[src/rtl/uart_transmitter_if.sv]
// rtl/uart_transmitter_if.sv - host/pad side signal bundle of the UART transmitter
interface uart_transmitter_if;
    logic       tx_clk_en;
    logic [7:0] tx_data;
    logic       tx_wr;
    logic       tx_full;
    logic       tx_empty;
    logic       tx_busy;
    logic       tx_done;
    logic       tx_overrun;
    logic       tx_overrun_clr;
    logic       tx;

    modport master (
        output tx_clk_en, tx_data, tx_wr, tx_overrun_clr,
        input  tx_full, tx_empty, tx_busy, tx_done, tx_overrun, tx
    );

    modport slave (
        input  tx_clk_en, tx_data, tx_wr, tx_overrun_clr,
        output tx_full, tx_empty, tx_busy, tx_done, tx_overrun, tx
    );
endinterface

[src/rtl/uart_transmitter.sv]
// rtl/uart_transmitter.sv - UART transmitter: byte FIFO feeding a tick-driven start/data/parity/stop framer
module uart_transmitter #(
    parameter int DATA_BITS    = 8,
    parameter int PARITY       = 0,
    parameter int STOP_BITS    = 1,
    parameter int SAMPLE_TIMES = 16,
    parameter int FIFO_DEPTH   = 4
) (
    input  logic               sys_clk,
    input  logic               rst,
    uart_transmitter_if.slave  bus
);

    localparam int PW = $clog2(FIFO_DEPTH);
    localparam int CW = PW + 1;
    localparam int TW = (SAMPLE_TIMES > 1) ? $clog2(SAMPLE_TIMES) : 1;
    localparam int BW = 3;

    typedef enum logic [2:0] {
        S_IDLE   = 3'd0,
        S_START  = 3'd1,
        S_DATA   = 3'd2,
        S_PARITY = 3'd3,
        S_STOP   = 3'd4
    } state_t;

    logic [DATA_BITS-1:0] fifo_q [FIFO_DEPTH];
    logic [PW-1:0]        wr_ptr_q, wr_ptr_d;
    logic [PW-1:0]        rd_ptr_q, rd_ptr_d;
    logic [CW-1:0]        count_q, count_d;
    logic                 overrun_q, overrun_d;
    logic                 fifo_full, fifo_empty;
    logic                 push, pop;
    logic [DATA_BITS-1:0] head_data;
    logic                 head_parity;

    state_t               state_q, state_d;
    logic [TW-1:0]        tick_q, tick_d;
    logic [BW-1:0]        bit_q, bit_d;
    logic [DATA_BITS-1:0] shift_q, shift_d;
    logic                 parity_q, parity_d;
    logic                 tx_q, tx_d;
    logic                 done_q, done_d;
    logic                 last_tick;

    assign fifo_full   = (count_q == CW'(FIFO_DEPTH));
    assign fifo_empty  = (count_q == '0);
    assign push        = bus.tx_wr && !fifo_full;
    assign head_data   = fifo_q[rd_ptr_q];
    assign head_parity = (PARITY == 1) ? ~(^head_data) : (^head_data);
    assign last_tick   = (tick_q == TW'(SAMPLE_TIMES - 1));

    // Storage needs no reset: occupancy is tracked solely by the pointers and count.
    always_ff @(posedge sys_clk) begin
        if (push) begin
            fifo_q[wr_ptr_q] <= bus.tx_data[DATA_BITS-1:0];
        end
    end

    always_comb begin
        wr_ptr_d  = wr_ptr_q;
        rd_ptr_d  = rd_ptr_q;
        overrun_d = overrun_q;
        if (push) begin
            wr_ptr_d = wr_ptr_q + PW'(1);
        end
        if (pop) begin
            rd_ptr_d = rd_ptr_q + PW'(1);
        end
        count_d = count_q + CW'(push) - CW'(pop);
        if (bus.tx_overrun_clr) begin
            overrun_d = 1'b0;
        end
        if (bus.tx_wr && fifo_full) begin
            overrun_d = 1'b1;
        end
    end

    always_comb begin
        state_d  = state_q;
        tick_d   = tick_q;
        bit_d    = bit_q;
        shift_d  = shift_q;
        parity_d = parity_q;
        tx_d     = tx_q;
        done_d   = 1'b0;
        pop      = 1'b0;
        if (bus.tx_clk_en) begin
            tick_d = last_tick ? '0 : tick_q + TW'(1);
            case (state_q)
                S_IDLE: begin
                    tick_d = '0;
                    tx_d   = 1'b1;
                    if (!fifo_empty) begin
                        pop      = 1'b1;
                        shift_d  = head_data;
                        parity_d = head_parity;
                        tx_d     = 1'b0;
                        state_d  = S_START;
                    end
                end
                S_START: begin
                    if (last_tick) begin
                        tx_d    = shift_q[0];
                        bit_d   = '0;
                        state_d = S_DATA;
                    end
                end
                S_DATA: begin
                    if (last_tick) begin
                        if (bit_q == BW'(DATA_BITS - 1)) begin
                            bit_d = '0;
                            if (PARITY != 0) begin
                                tx_d    = parity_q;
                                state_d = S_PARITY;
                            end else begin
                                tx_d    = 1'b1;
                                state_d = S_STOP;
                            end
                        end else begin
                            bit_d   = bit_q + BW'(1);
                            shift_d = shift_q >> 1;
                            tx_d    = shift_q[1];
                        end
                    end
                end
                S_PARITY: begin
                    if (last_tick) begin
                        bit_d   = '0;
                        tx_d    = 1'b1;
                        state_d = S_STOP;
                    end
                end
                S_STOP: begin
                    if (last_tick) begin
                        if (bit_q == BW'(STOP_BITS - 1)) begin
                            done_d = 1'b1;
                            // Chain straight into the next start bit when more data is waiting.
                            if (!fifo_empty) begin
                                pop      = 1'b1;
                                shift_d  = head_data;
                                parity_d = head_parity;
                                tick_d   = '0;
                                tx_d     = 1'b0;
                                state_d  = S_START;
                            end else begin
                                tx_d    = 1'b1;
                                state_d = S_IDLE;
                            end
                        end else begin
                            bit_d = bit_q + BW'(1);
                        end
                    end
                end
                default: begin
                    tick_d  = '0;
                    tx_d    = 1'b1;
                    state_d = S_IDLE;
                end
            endcase
        end
    end

    always_ff @(posedge sys_clk or posedge rst) begin
        if (rst) begin
            wr_ptr_q  <= '0;
            rd_ptr_q  <= '0;
            count_q   <= '0;
            overrun_q <= 1'b0;
            state_q   <= S_IDLE;
            tick_q    <= '0;
            bit_q     <= '0;
            shift_q   <= '0;
            parity_q  <= 1'b0;
            tx_q      <= 1'b1;
            done_q    <= 1'b0;
        end else begin
            wr_ptr_q  <= wr_ptr_d;
            rd_ptr_q  <= rd_ptr_d;
            count_q   <= count_d;
            overrun_q <= overrun_d;
            state_q   <= state_d;
            tick_q    <= tick_d;
            bit_q     <= bit_d;
            shift_q   <= shift_d;
            parity_q  <= parity_d;
            tx_q      <= tx_d;
            done_q    <= done_d;
        end
    end

    assign bus.tx         = tx_q;
    assign bus.tx_busy    = (state_q != S_IDLE);
    assign bus.tx_done    = done_q;
    assign bus.tx_full    = fifo_full;
    assign bus.tx_empty   = fifo_empty;
    assign bus.tx_overrun = overrun_q;

endmodule

[src/flat_wrapper.sv]
// flat-port wrapper written by rule: the top's interface ports become plain ports
module uart_transmitter_flat 
#(
    parameter int DATA_BITS    = 8,
    parameter int PARITY       = 0,
    parameter int STOP_BITS    = 1,
    parameter int SAMPLE_TIMES = 16,
    parameter int FIFO_DEPTH   = 4
)
  (sys_clk, rst, bus_tx_clk_en, bus_tx_data, bus_tx_wr, bus_tx_overrun_clr, bus_tx_full, bus_tx_empty, bus_tx_busy, bus_tx_done, bus_tx_overrun, bus_tx);
  uart_transmitter_if bus_i ();
  input  logic sys_clk;
  input  logic rst;
  input wire logic [$bits(bus_i.tx_clk_en)-1:0] bus_tx_clk_en;
  input wire logic [$bits(bus_i.tx_data)-1:0] bus_tx_data;
  input wire logic [$bits(bus_i.tx_wr)-1:0] bus_tx_wr;
  input wire logic [$bits(bus_i.tx_overrun_clr)-1:0] bus_tx_overrun_clr;
  output wire logic [$bits(bus_i.tx_full)-1:0] bus_tx_full;
  output wire logic [$bits(bus_i.tx_empty)-1:0] bus_tx_empty;
  output wire logic [$bits(bus_i.tx_busy)-1:0] bus_tx_busy;
  output wire logic [$bits(bus_i.tx_done)-1:0] bus_tx_done;
  output wire logic [$bits(bus_i.tx_overrun)-1:0] bus_tx_overrun;
  output wire logic [$bits(bus_i.tx)-1:0] bus_tx;
  assign bus_i.tx_clk_en = bus_tx_clk_en;
  assign bus_i.tx_data = bus_tx_data;
  assign bus_i.tx_wr = bus_tx_wr;
  assign bus_i.tx_overrun_clr = bus_tx_overrun_clr;
  assign bus_tx_full = bus_i.tx_full;
  assign bus_tx_empty = bus_i.tx_empty;
  assign bus_tx_busy = bus_i.tx_busy;
  assign bus_tx_done = bus_i.tx_done;
  assign bus_tx_overrun = bus_i.tx_overrun;
  assign bus_tx = bus_i.tx;
  uart_transmitter #(.DATA_BITS(DATA_BITS), .PARITY(PARITY), .STOP_BITS(STOP_BITS), .SAMPLE_TIMES(SAMPLE_TIMES), .FIFO_DEPTH(FIFO_DEPTH)) u_core (.sys_clk(sys_clk), .rst(rst), .bus(bus_i));
endmodule
[config.mk]
export PLATFORM = asap7
export DESIGN_NAME = uart_transmitter_flat
export DESIGN_NICKNAME = d
export VERILOG_FILES = /design/src/rtl/uart_transmitter_if.sv /design/src/rtl/uart_transmitter.sv /design/src/flat_wrapper.sv
export SDC_FILE = /design/constraint.sdc
export NUM_CORES = 1
export LEC_CHECK = 0
export BUFFER_PORTS_ARGS = -buffer_cell BUFx4_ASAP7_75t_R
export CORE_AREA = 0.8 0.8 10.4 10.6
export CORNER = TC
export DETAILED_ROUTE_END_ITERATION = 6
export DIE_AREA = 0 0 11.2 11.4
export PLACE_DENSITY_LB_ADDON = 0.12
export SYNTH_ARGS = -nofsm -noshare
export SYNTH_HDL_FRONTEND = slang
export SYNTH_SLANG_ARGS = --single-unit
[constraint.sdc]
# times in ps, capacitances in fF
create_clock -name sys_clk -period 400 [get_ports sys_clk]
set_clock_uncertainty 5 [all_clocks]
set_input_delay 100 -clock sys_clk [delete_from_list [all_inputs] [get_ports sys_clk]]
set_output_delay 100 -clock sys_clk [all_outputs]
set_load 5 [all_outputs]
Word-level counts from Yosys, hierarchy flattened
Memory sizes are Yosys's and may differ from the RTL's.
Index checks and enable logic that the tools add are counted.
{"block": "op_classes", "addsub": 6, "n_eq_ne": 17, "mux": 47, "n_reduce_logical": 16}
{"operator": "2-to-1 mux 8 bit", "n": 5}
{"operator": "2-to-1 mux 3 bit", "n": 12}
{"operator": "one-hot mux 8 bit (3 select lines)", "n": 1}
{"operator": "2-to-1 mux 1 bit", "n": 20}
{"operator": "AND reduction 6 bit", "n": 3}
{"operator": "2-to-1 mux 4 bit", "n": 4}
{"operator": "one-hot mux 3 bit (5 select lines)", "n": 1}
{"operator": "!= test 2 x 1 -> 1 bit (second input constant)", "n": 7}
{"operator": "equality test 3 bit (second input constant)", "n": 3}
{"operator": "logical NOT 3 bit", "n": 3}
{"operator": "one-hot mux 3 bit (3 select lines)", "n": 1}
{"operator": "nonzero test 3 bit", "n": 3}
{"operator": "one-hot mux 4 bit (2 select lines)", "n": 1}
{"operator": "AND reduction 8 bit", "n": 1}
{"operator": "equality test 3 x 2 -> 1 bit (second input constant)", "n": 2}
{"operator": "!= test 2 bit (second input constant)", "n": 3}
{"operator": "one-hot mux 1 bit (5 select lines)", "n": 1}
{"operator": "adder 2 x 1 -> 2 bit (second input constant)", "n": 2}
{"operator": "adder 4 x 1 -> 4 bit (second input constant)", "n": 1}
{"operator": "equality test 4 bit (second input constant)", "n": 1}
{"operator": "adder 3 x 1 -> 3 bit", "n": 1}
{"operator": "adder 3 x 1 -> 3 bit (second input constant)", "n": 1}
{"operator": "equality test 3 x 1 -> 1 bit (second input constant)", "n": 1}
{"operator": "OR reduction 3 bit", "n": 1}
{"operator": "other kinds (6)", "n": 7}
{"block": "totals", "regBits": 28, "mem_bits_rw": 32, "out_inout_bits": 6, "elab_cells": 97, "mem_count": 1}
{"name": "u_core.fifo_q", "words": 4, "word_bits": 8, "rd": 1, "rd_ports_with_merged_regs": 0, "write_ports": 1, "line": "uart_transmitter.sv:27", "source": "logic [DATA_BITS-1:0] fifo_q [FIFO_DEPTH];"}

Longest topological paths before layout
Gate-level depths: netlist of run 1.
{"block": "depth", "word_depth": 7, "depth_mapped": 10}

Worst setup path before layout of run 1
No wires, ideal clock.
{"block": "synth_timing", "path_kind": "input to register", "from": "input bus_tx_clk_en", "to": "register u_core.count_q[2]", "t_arrival_ps": 359.4, "t_required_ps": 376.1, "setup_slack_ps": 16.6, "path_stages": 9, "path_buffers": 0, "cell_sequence": "INVx1 OR5x1 AO21x1 NOR2x1 XNOR2x2 AND2x2 FAx1 XNOR2x2 XNOR2x2"}
{"block": "synth_between", "elab_chain_len": 2}
{"item": "start: declaration", "line": "flat_wrapper.sv:14", "source": "input wire logic [$bits(bus_i.tx_clk_en)-1:0] bus_tx_clk_en;"}
{"item": "2-to-1 mux 1 bit", "line": "uart_transmitter.sv:88", "source": "if (bus.tx_clk_en) begin"}
{"item": "subtractor 3 x 1 -> 3 bit", "line": "uart_transmitter.sv:70", "source": "count_d = count_q + CW'(push) - CW'(pop);"}
{"item": "net u_core.count_d[2]", "line": "uart_transmitter.sv:30", "source": "logic [CW-1:0] count_q, count_d;"}
{"item": "end signal: assignment", "line": "uart_transmitter.sv:180", "source": "count_q <= count_d;"}
{"item": "end: declaration", "line": "uart_transmitter.sv:30"}
The timed path passes the listed nets, and every way through them passes these cells.
A chain may end at the register's enable or synchronous reset.

Worst setup path after layout of run 1
{"block": "layout_timing", "from": "register u_core.state_q[1]", "to": "register u_core.count_q[2]"}
{"block": "layout_between", "elab_chain_len": 4, "word_cells_on_any_way": 5, "cone_classes": "1 x add/sub; 1 x eq/ne; 2 x mux; 1 x reduce/logical"}
{"item": "start: declaration", "line": "uart_transmitter.sv:37", "source": "state_t state_q, state_d;"}
{"item": "start signal: assignment", "line": "uart_transmitter.sv:182", "source": "state_q <= state_d;"}
{"item": "equality test 3 bit / logical NOT 3 bit (equally long branches)", "line": "uart_transmitter.sv:90", "source": "case (state_q)"}
{"item": "one-hot mux 1 bit (2 select lines) (*)", "line": "uart_transmitter.sv:90"}
{"item": "2-to-1 mux 1 bit (*)", "line": "uart_transmitter.sv:88"}
{"item": "subtractor 3 x 1 -> 3 bit (*)", "line": "uart_transmitter.sv:70"}
{"item": "net u_core.count_d[2]", "line": "uart_transmitter.sv:30"}
The timed path passes the listed nets; every way through them passes the cells marked *.

==> impl_metrics.env, run 1 <==
export IMPL_cts_root_buf="BUFx2"
export IMPL_track_usage_pct=7.434
export IMPL_worstHoldPathType="input port to asynchronous set/reset pin"
export IMPL_syn_inst=317
export IMPL_critPathKind="flop to flop"
export IMPL_clock_sinks=60
export IMPL_drv_cap=0
export IMPL_overflow=0
export IMPL_crit_start="u_core.state_q[1]"
export IMPL_ys_ff_latch=60
export IMPL_use_m3_pct=13.47
export IMPL_tns_ps=0
export IMPL_seq_area_frac_synth_pct=45.01
export IMPL_clk_path_buf_depth=2
export IMPL_final_setup_worst_slack_ps=10.36
export IMPL_ir_worst_vdd_mv=5.049
export IMPL_hpwlAfterDp_um=488.6
export IMPL_viasPerCell=6.187
export IMPL_status="completed"
export IMPL_clock_latency_ps=66
export IMPL_tightest_slew_ps=153.8
export IMPL_io_pins=19
export IMPL_fp_row_count=36
export IMPL_grt_max_degree=19
export IMPL_placed_area_um2=48.68
export IMPL_core_area_um2=92.90
export IMPL_cp_end_kind="flop"
export IMPL_grt_pass1_wl_um=1220
export IMPL_avgRoutedWirePerCell_um=1.604
export IMPL_ctsHoldBuffers=0
export IMPL_post_route_cell_area_um2=50.67
export IMPL_r2r_start="u_core.state_q[1]"
export IMPL_pre_cts_ws_ps=-2.488
export IMPL_mostFrequentLayoutCells="53 x AO21x1, 32 x DFFHQNx1"
export IMPL_slew_violations=0
export IMPL_fmax_mhz=2567
export IMPL_final_common_cell="AO21x1"
export IMPL_synthDistinctLibCells=36
export IMPL_crit_required_ps=443
export IMPL_initial_core_util_pct=47.69
export IMPL_die_w_um=11.20
export IMPL_path_clk_slew_ps=38
export IMPL_grt_pass1_vias=2653
export IMPL_synthesis_area_um2=44.31
export IMPL_final_core_util_pct=54.54
export IMPL_crit_path_end="u_core.count_q[2]"
export IMPL_drc=0
export IMPL_yosysWarnings=1
export IMPL_cts_resized=0
export IMPL_hold_viol_final=0
export IMPL_rsz0062_at_grt="false"
export IMPL_vias=2753
export IMPL_m4_usage_pct=1.716
export IMPL_nNetsFinal=382
export IMPL_cts_htree_levels=3
export IMPL_slew_headroom_pct=51.94
export IMPL_fin_crit_sh_pct=97.41
export IMPL_busiest_layer="M2"
export IMPL_finalSetupViolations=0
export IMPL_detail_route_antenna_nets=0
export IMPL_antenna_cells=0
export IMPL_reg2reg_depth=9
export IMPL_firstDrtPassIters=2
export IMPL_numCtsBuffers=9
export IMPL_power_leakage_nw=36.08
export IMPL_power_density_nw_per_um2=21450
export IMPL_cts_tree="done"
export IMPL_dieArea_um2=127.7
export IMPL_synthToLayoutAreaGrowth_pct=14.35
export IMPL_r2r_end="u_core.count_q[2]"
export IMPL_cts_setup_buffers=0
export IMPL_start_kind="flop"
export IMPL_crit_fanout=7
export IMPL_gp_congestion=0.5480
export IMPL_syn_mean_instance_area_um2=0.1398
export IMPL_arrival_ps=433
export IMPL_die_h_um=11.40
export IMPL_m2_usage_pct=18.74
export IMPL_io_buffer_count=18
export IMPL_wl_um=714
export IMPL_layout_drive_gt1_share_pct=32.71
export IMPL_detail_route_iter0_violations=56
export IMPL_period_needed_ps=389.6
export IMPL_r2r_slack_ps=10
-- flip-flops by register name, summed over array words and instances, names as in the netlist, 2 cells and up --
name / flops
u_core.fifo_q: 32
u_core.shift_q: 8
u_core.tick_q: 4
u_core.bit_q: 3
u_core.count_q: 3
u_core.state_q: 3
u_core.rd_ptr_q: 2
u_core.wr_ptr_q: 2
-- cells in the mapped netlist (all sizes together) --
cell type,count,area share (%)
OR4,2,0.49
AND3,8,1.6
AO21,55,11
NOR2,28,5.5
AOI21,3,0.79
INV,29,3.0
OAI21,2,0.53
DFFASRHQN,28,24
XNOR2,9,3.3
FA,1,0.46
OR3,8,1.6
AOI211,8,3.2
AND2,28,5.5
OR5,1,0.26
NOR3,2,0.72
OA211,9,2.4
AND5,1,0.26
AO22,3,0.92
AO32,1,0.26
OR2,10,2.0
TIEHI,1,0.099
DFFHQN,32,21
BUF,18,4.2
XOR2,2,0.72
OA21,11,2.5
AO221,3,1.0
NAND2,14,2.8
-- final cells by class --
type,count,area (um2)
Clock buffer,11,1.531
Clock inverter,5,0.4520
Fill cell,545,42.24
Inverter,29,1.327
Multi-Input combinational cell,209,21.11
Sequential cell,60,19.95
Tap cell,72,2.100
Tie cell,28,1.225
Timing Repair Buffer,31,2.974
-- kinds of logic (layout without fill, tap and decap cells) --
kind of cell | Yosys count | after routing | synth area share, %
AND/OR/NAND/NOR | 102 | 102 | 20.70
XOR/XNOR | 11 | 11 | 3.982
AO/OA/AOI/OAI | 95 | 95 | 22.51
adder cells (fa/ha/maj) | 1 | 1 | 0.4607
flip-flops | 60 | 60 | 45.01
buffers and inverters | 47 | 76 | 7.239
other | 1 | 28 | 0.09872
-- per-layer routing --
metal	wire length (um)	part of all wire [%]
M7	0	0
M6	0	0
M5	19	2.7
M4	33	4.6
M3	330	46
M2	330	46
-- worst min-delay path by stage --
stage	depth (start not counted)	slack, ps	endpoint	startpoint
after global placement	1	57	u_core.bit_q[2]	u_core.bit_q[2]
final	2	50	u_core.state_q[2]	rst
after floorplan	1	54	u_core.bit_q[2]	u_core.bit_q[2]
after detailed placement	1	58	u_core.bit_q[2]	u_core.bit_q[2]
after global routing	2	47	u_core.fifo_q[2][1]	bus_tx_data[1]
after CTS	2	51	u_core.state_q[2]	rst
-- critical path, cell delays in order (launching register included) --
cell and delay, ps:
DFFASRHQNx1 95, AND2x2 37, OA21x2 24, AO221x1 37, NOR2x1 18, XNOR2x2 39, AND2x2 22, FAx1 26
XNOR2x2 42, XNOR2x2 28
-- metrics by stage --
step	hold WS, ps	instances	total power [mW]
CTS	51.43	445	1.092
global route	46.91	445	1.132
floorplan	54.24	344	0.8918
detailed placement	58.09	429	0.9404
global placement	56.63	429	0.9378
finish	50.32	445	1.087
-- power by group --
group          switching (mW)  internal [mW]  leakage [nW]
clock network          0.0754         0.0787          2.58
registers              0.0671          0.322          12.1
logic                   0.243          0.301          21.4
total                   0.385          0.702          36.1
(Power assumes the default switching activity.)
==> run 2: changes to the inputs <==
- MAX_ROUTING_LAYER: not set -> M5
==> impl_metrics.env, run 2 (synthesized netlist as in run 1, its figures left out) <==
export IMPL_crit_required_ps=442
export IMPL_power_density_nw_per_um2=21440
export IMPL_grt_pass1_vias=2674
export IMPL_final_core_util_pct=54.54
export IMPL_firstDrtPassIters=3
export IMPL_hold_viol_final=0
export IMPL_fin_crit_sh_pct=96.67
export IMPL_antenna_cells=0
export IMPL_period_needed_ps=386.7
export IMPL_viasPerCell=6.267
export IMPL_drv_cap=0
export IMPL_cts_setup_buffers=0
export IMPL_nFillCells=534
export IMPL_dieArea_um2=127.7
export IMPL_r2r_start="u_core.state_q[1]"
export IMPL_slew_headroom_pct=52.22
export IMPL_placed_area_um2=48.68
export IMPL_crit_chain="AND2x2, OA21x2, AO221x1, NOR2x1, XNOR2x2, AND2x2, FAx1, XNOR2x2, XNOR2x2"
export IMPL_drc=0
export IMPL_clock_sinks=60
export IMPL_cts_root_buf="BUFx2"
export IMPL_cts_resized=0
export IMPL_start_kind="flop"
export IMPL_final_setup_worst_slack_ps=13.31
export IMPL_grt_pass1_wl_um=1208
export IMPL_nNetsFinal=382
export IMPL_die_h_um=11.40
export IMPL_grt_max_degree=19
export IMPL_fp_row_count=36
export IMPL_io_pins=19
export IMPL_detail_route_antenna_nets=0
export IMPL_crit_slowest_cell="DFFASRHQNx1"
export IMPL_avgRoutedWirePerCell_um=1.602
export IMPL_crit_path_frequent_cell="XNOR2x2"
export IMPL_core_area_um2=92.90
export IMPL_arrival_ps=428
export IMPL_detail_route_iter0_violations=52
export IMPL_m4_usage_pct=1.748
export IMPL_slew_violations=0
export IMPL_power_leakage_nw=36.08
export IMPL_rsz0062_at_grt="false"
export IMPL_cts_htree_levels=3
export IMPL_clock_latency_ps=64
export IMPL_pre_cts_ws_ps=-3.028
export IMPL_clk_path_buf_depth=2
export IMPL_die_w_um=11.20
export IMPL_post_route_cell_area_um2=50.67
export IMPL_vias=2789
export IMPL_overflow=0
export IMPL_m2_usage_pct=17.99
export IMPL_layout_drive_gt1_share_pct=32.71
export IMPL_io_buffer_count=18
export IMPL_status="completed"
export IMPL_tightest_slew_ps=152.9
export IMPL_ir_worst_vdd_mv=4.673
export IMPL_finalSetupViolations=0
export IMPL_final_common_cell="AO21x1"
export IMPL_hpwlAfterDp_um=490.1
export IMPL_wl_um=713
export IMPL_path_delay_family="XOR/XNOR gates"
export IMPL_max_flop_register="u_core.fifo_q"
export IMPL_hold_ws_ps=52.98
export IMPL_power_mw=1.086
export IMPL_reg_top3="u_core.fifo_q x32, u_core.shift_q x8, u_core.tick_q x4"
export IMPL_critPathKind="flop to flop"
export IMPL_cts_tree="done"
export IMPL_synthToLayoutAreaGrowth_pct=14.35
export IMPL_track_usage_pct=9.561
export IMPL_fmax_mhz=2586
export IMPL_busiest_layer="M2"
export IMPL_use_m3_pct=13.78
export IMPL_cp_end_kind="flop"
export IMPL_crit_fanout=7
export IMPL_cpPeakStageDelay_ps=94
export IMPL_worstHoldPathType="input port to asynchronous set/reset pin"
export IMPL_mostFrequentLayoutCells="53 x AO21x1, 32 x DFFHQNx1"
export IMPL_gp_congestion=0.5973
export IMPL_numCtsBuffers=9
export IMPL_path_clk_slew_ps=36
export IMPL_ctsHoldBuffers=0
export IMPL_largest_reg_flops=32
export IMPL_path_buf_inv=0
export IMPL_initial_core_util_pct=47.69
export IMPL_crit_start="u_core.state_q[1]"
==> run 2: worst register-to-register path: stages, from the launching register on <==
cell and delay, ps:
DFFASRHQNx1 94, AND2x2 37, OA21x2 24, AO221x1 37, NOR2x1 19, XNOR2x2 39
AND2x2 22, FAx1 25, XNOR2x2 41, XNOR2x2 28
==> run 2: through the flow <==
| step | setup TNS (ps) | cells |
|---|---|---|
| floorplan | 0 | 344 |
| global placement | 0 | 429 |
| detailed placement | -3.028 | 429 |
| CTS | 0 | 445 |
| global route | 0 | 445 |
| finish | 0 | 445 |
==> run 2: final timing paths <==
| kind | to | slack, ps | cells after the start |
|---|---|---|---|
| max in group asynchronous | u_core.shift_q[0] | 251 | 3 |
| max reg2reg | u_core.count_q[2] | 13 | 9 |
| min | u_core.state_q[2] | 53 | 2 |
| min reg2reg | u_core.bit_q[2] | 55 | 1 |
| min in group sys_clk | u_core.bit_q[2] | 55 | 1 |
| max | u_core.count_q[2] | 13 | 9 |
==> run 2: layout make-up <==
type                            count  area (um2)  area share (%)
Tap cell                           72       2.100           4.144
Sequential cell                    60       19.95           39.37
Tie cell                           28       1.225           2.417
Timing Repair Buffer               31       2.974           5.871
Clock buffer                       11       1.531           3.022
Multi-Input combinational cell    209       21.11           41.67
Inverter                           29       1.327           2.619
Clock inverter                      5      0.4520          0.8921
==> run 2: power breakdown <==
group / internal, mW / switching [mW] / leakage (nW)
Sequential: 0.322 / 0.0673 / 12.1
Clock: 0.0787 / 0.0752 / 2.58
Combinational: 0.301 / 0.242 / 21.4
Total: 0.702 / 0.385 / 36.1
==> run 2: metal layers <==
metal	part of all wire (%)	vias up	wire (um)
M4	3.6	24	26
M3	48	79	339
M6	0	0	0
M2	46	1557	329
M7	0	-	0
M5	2.5	0	18
M1	-	1129	-
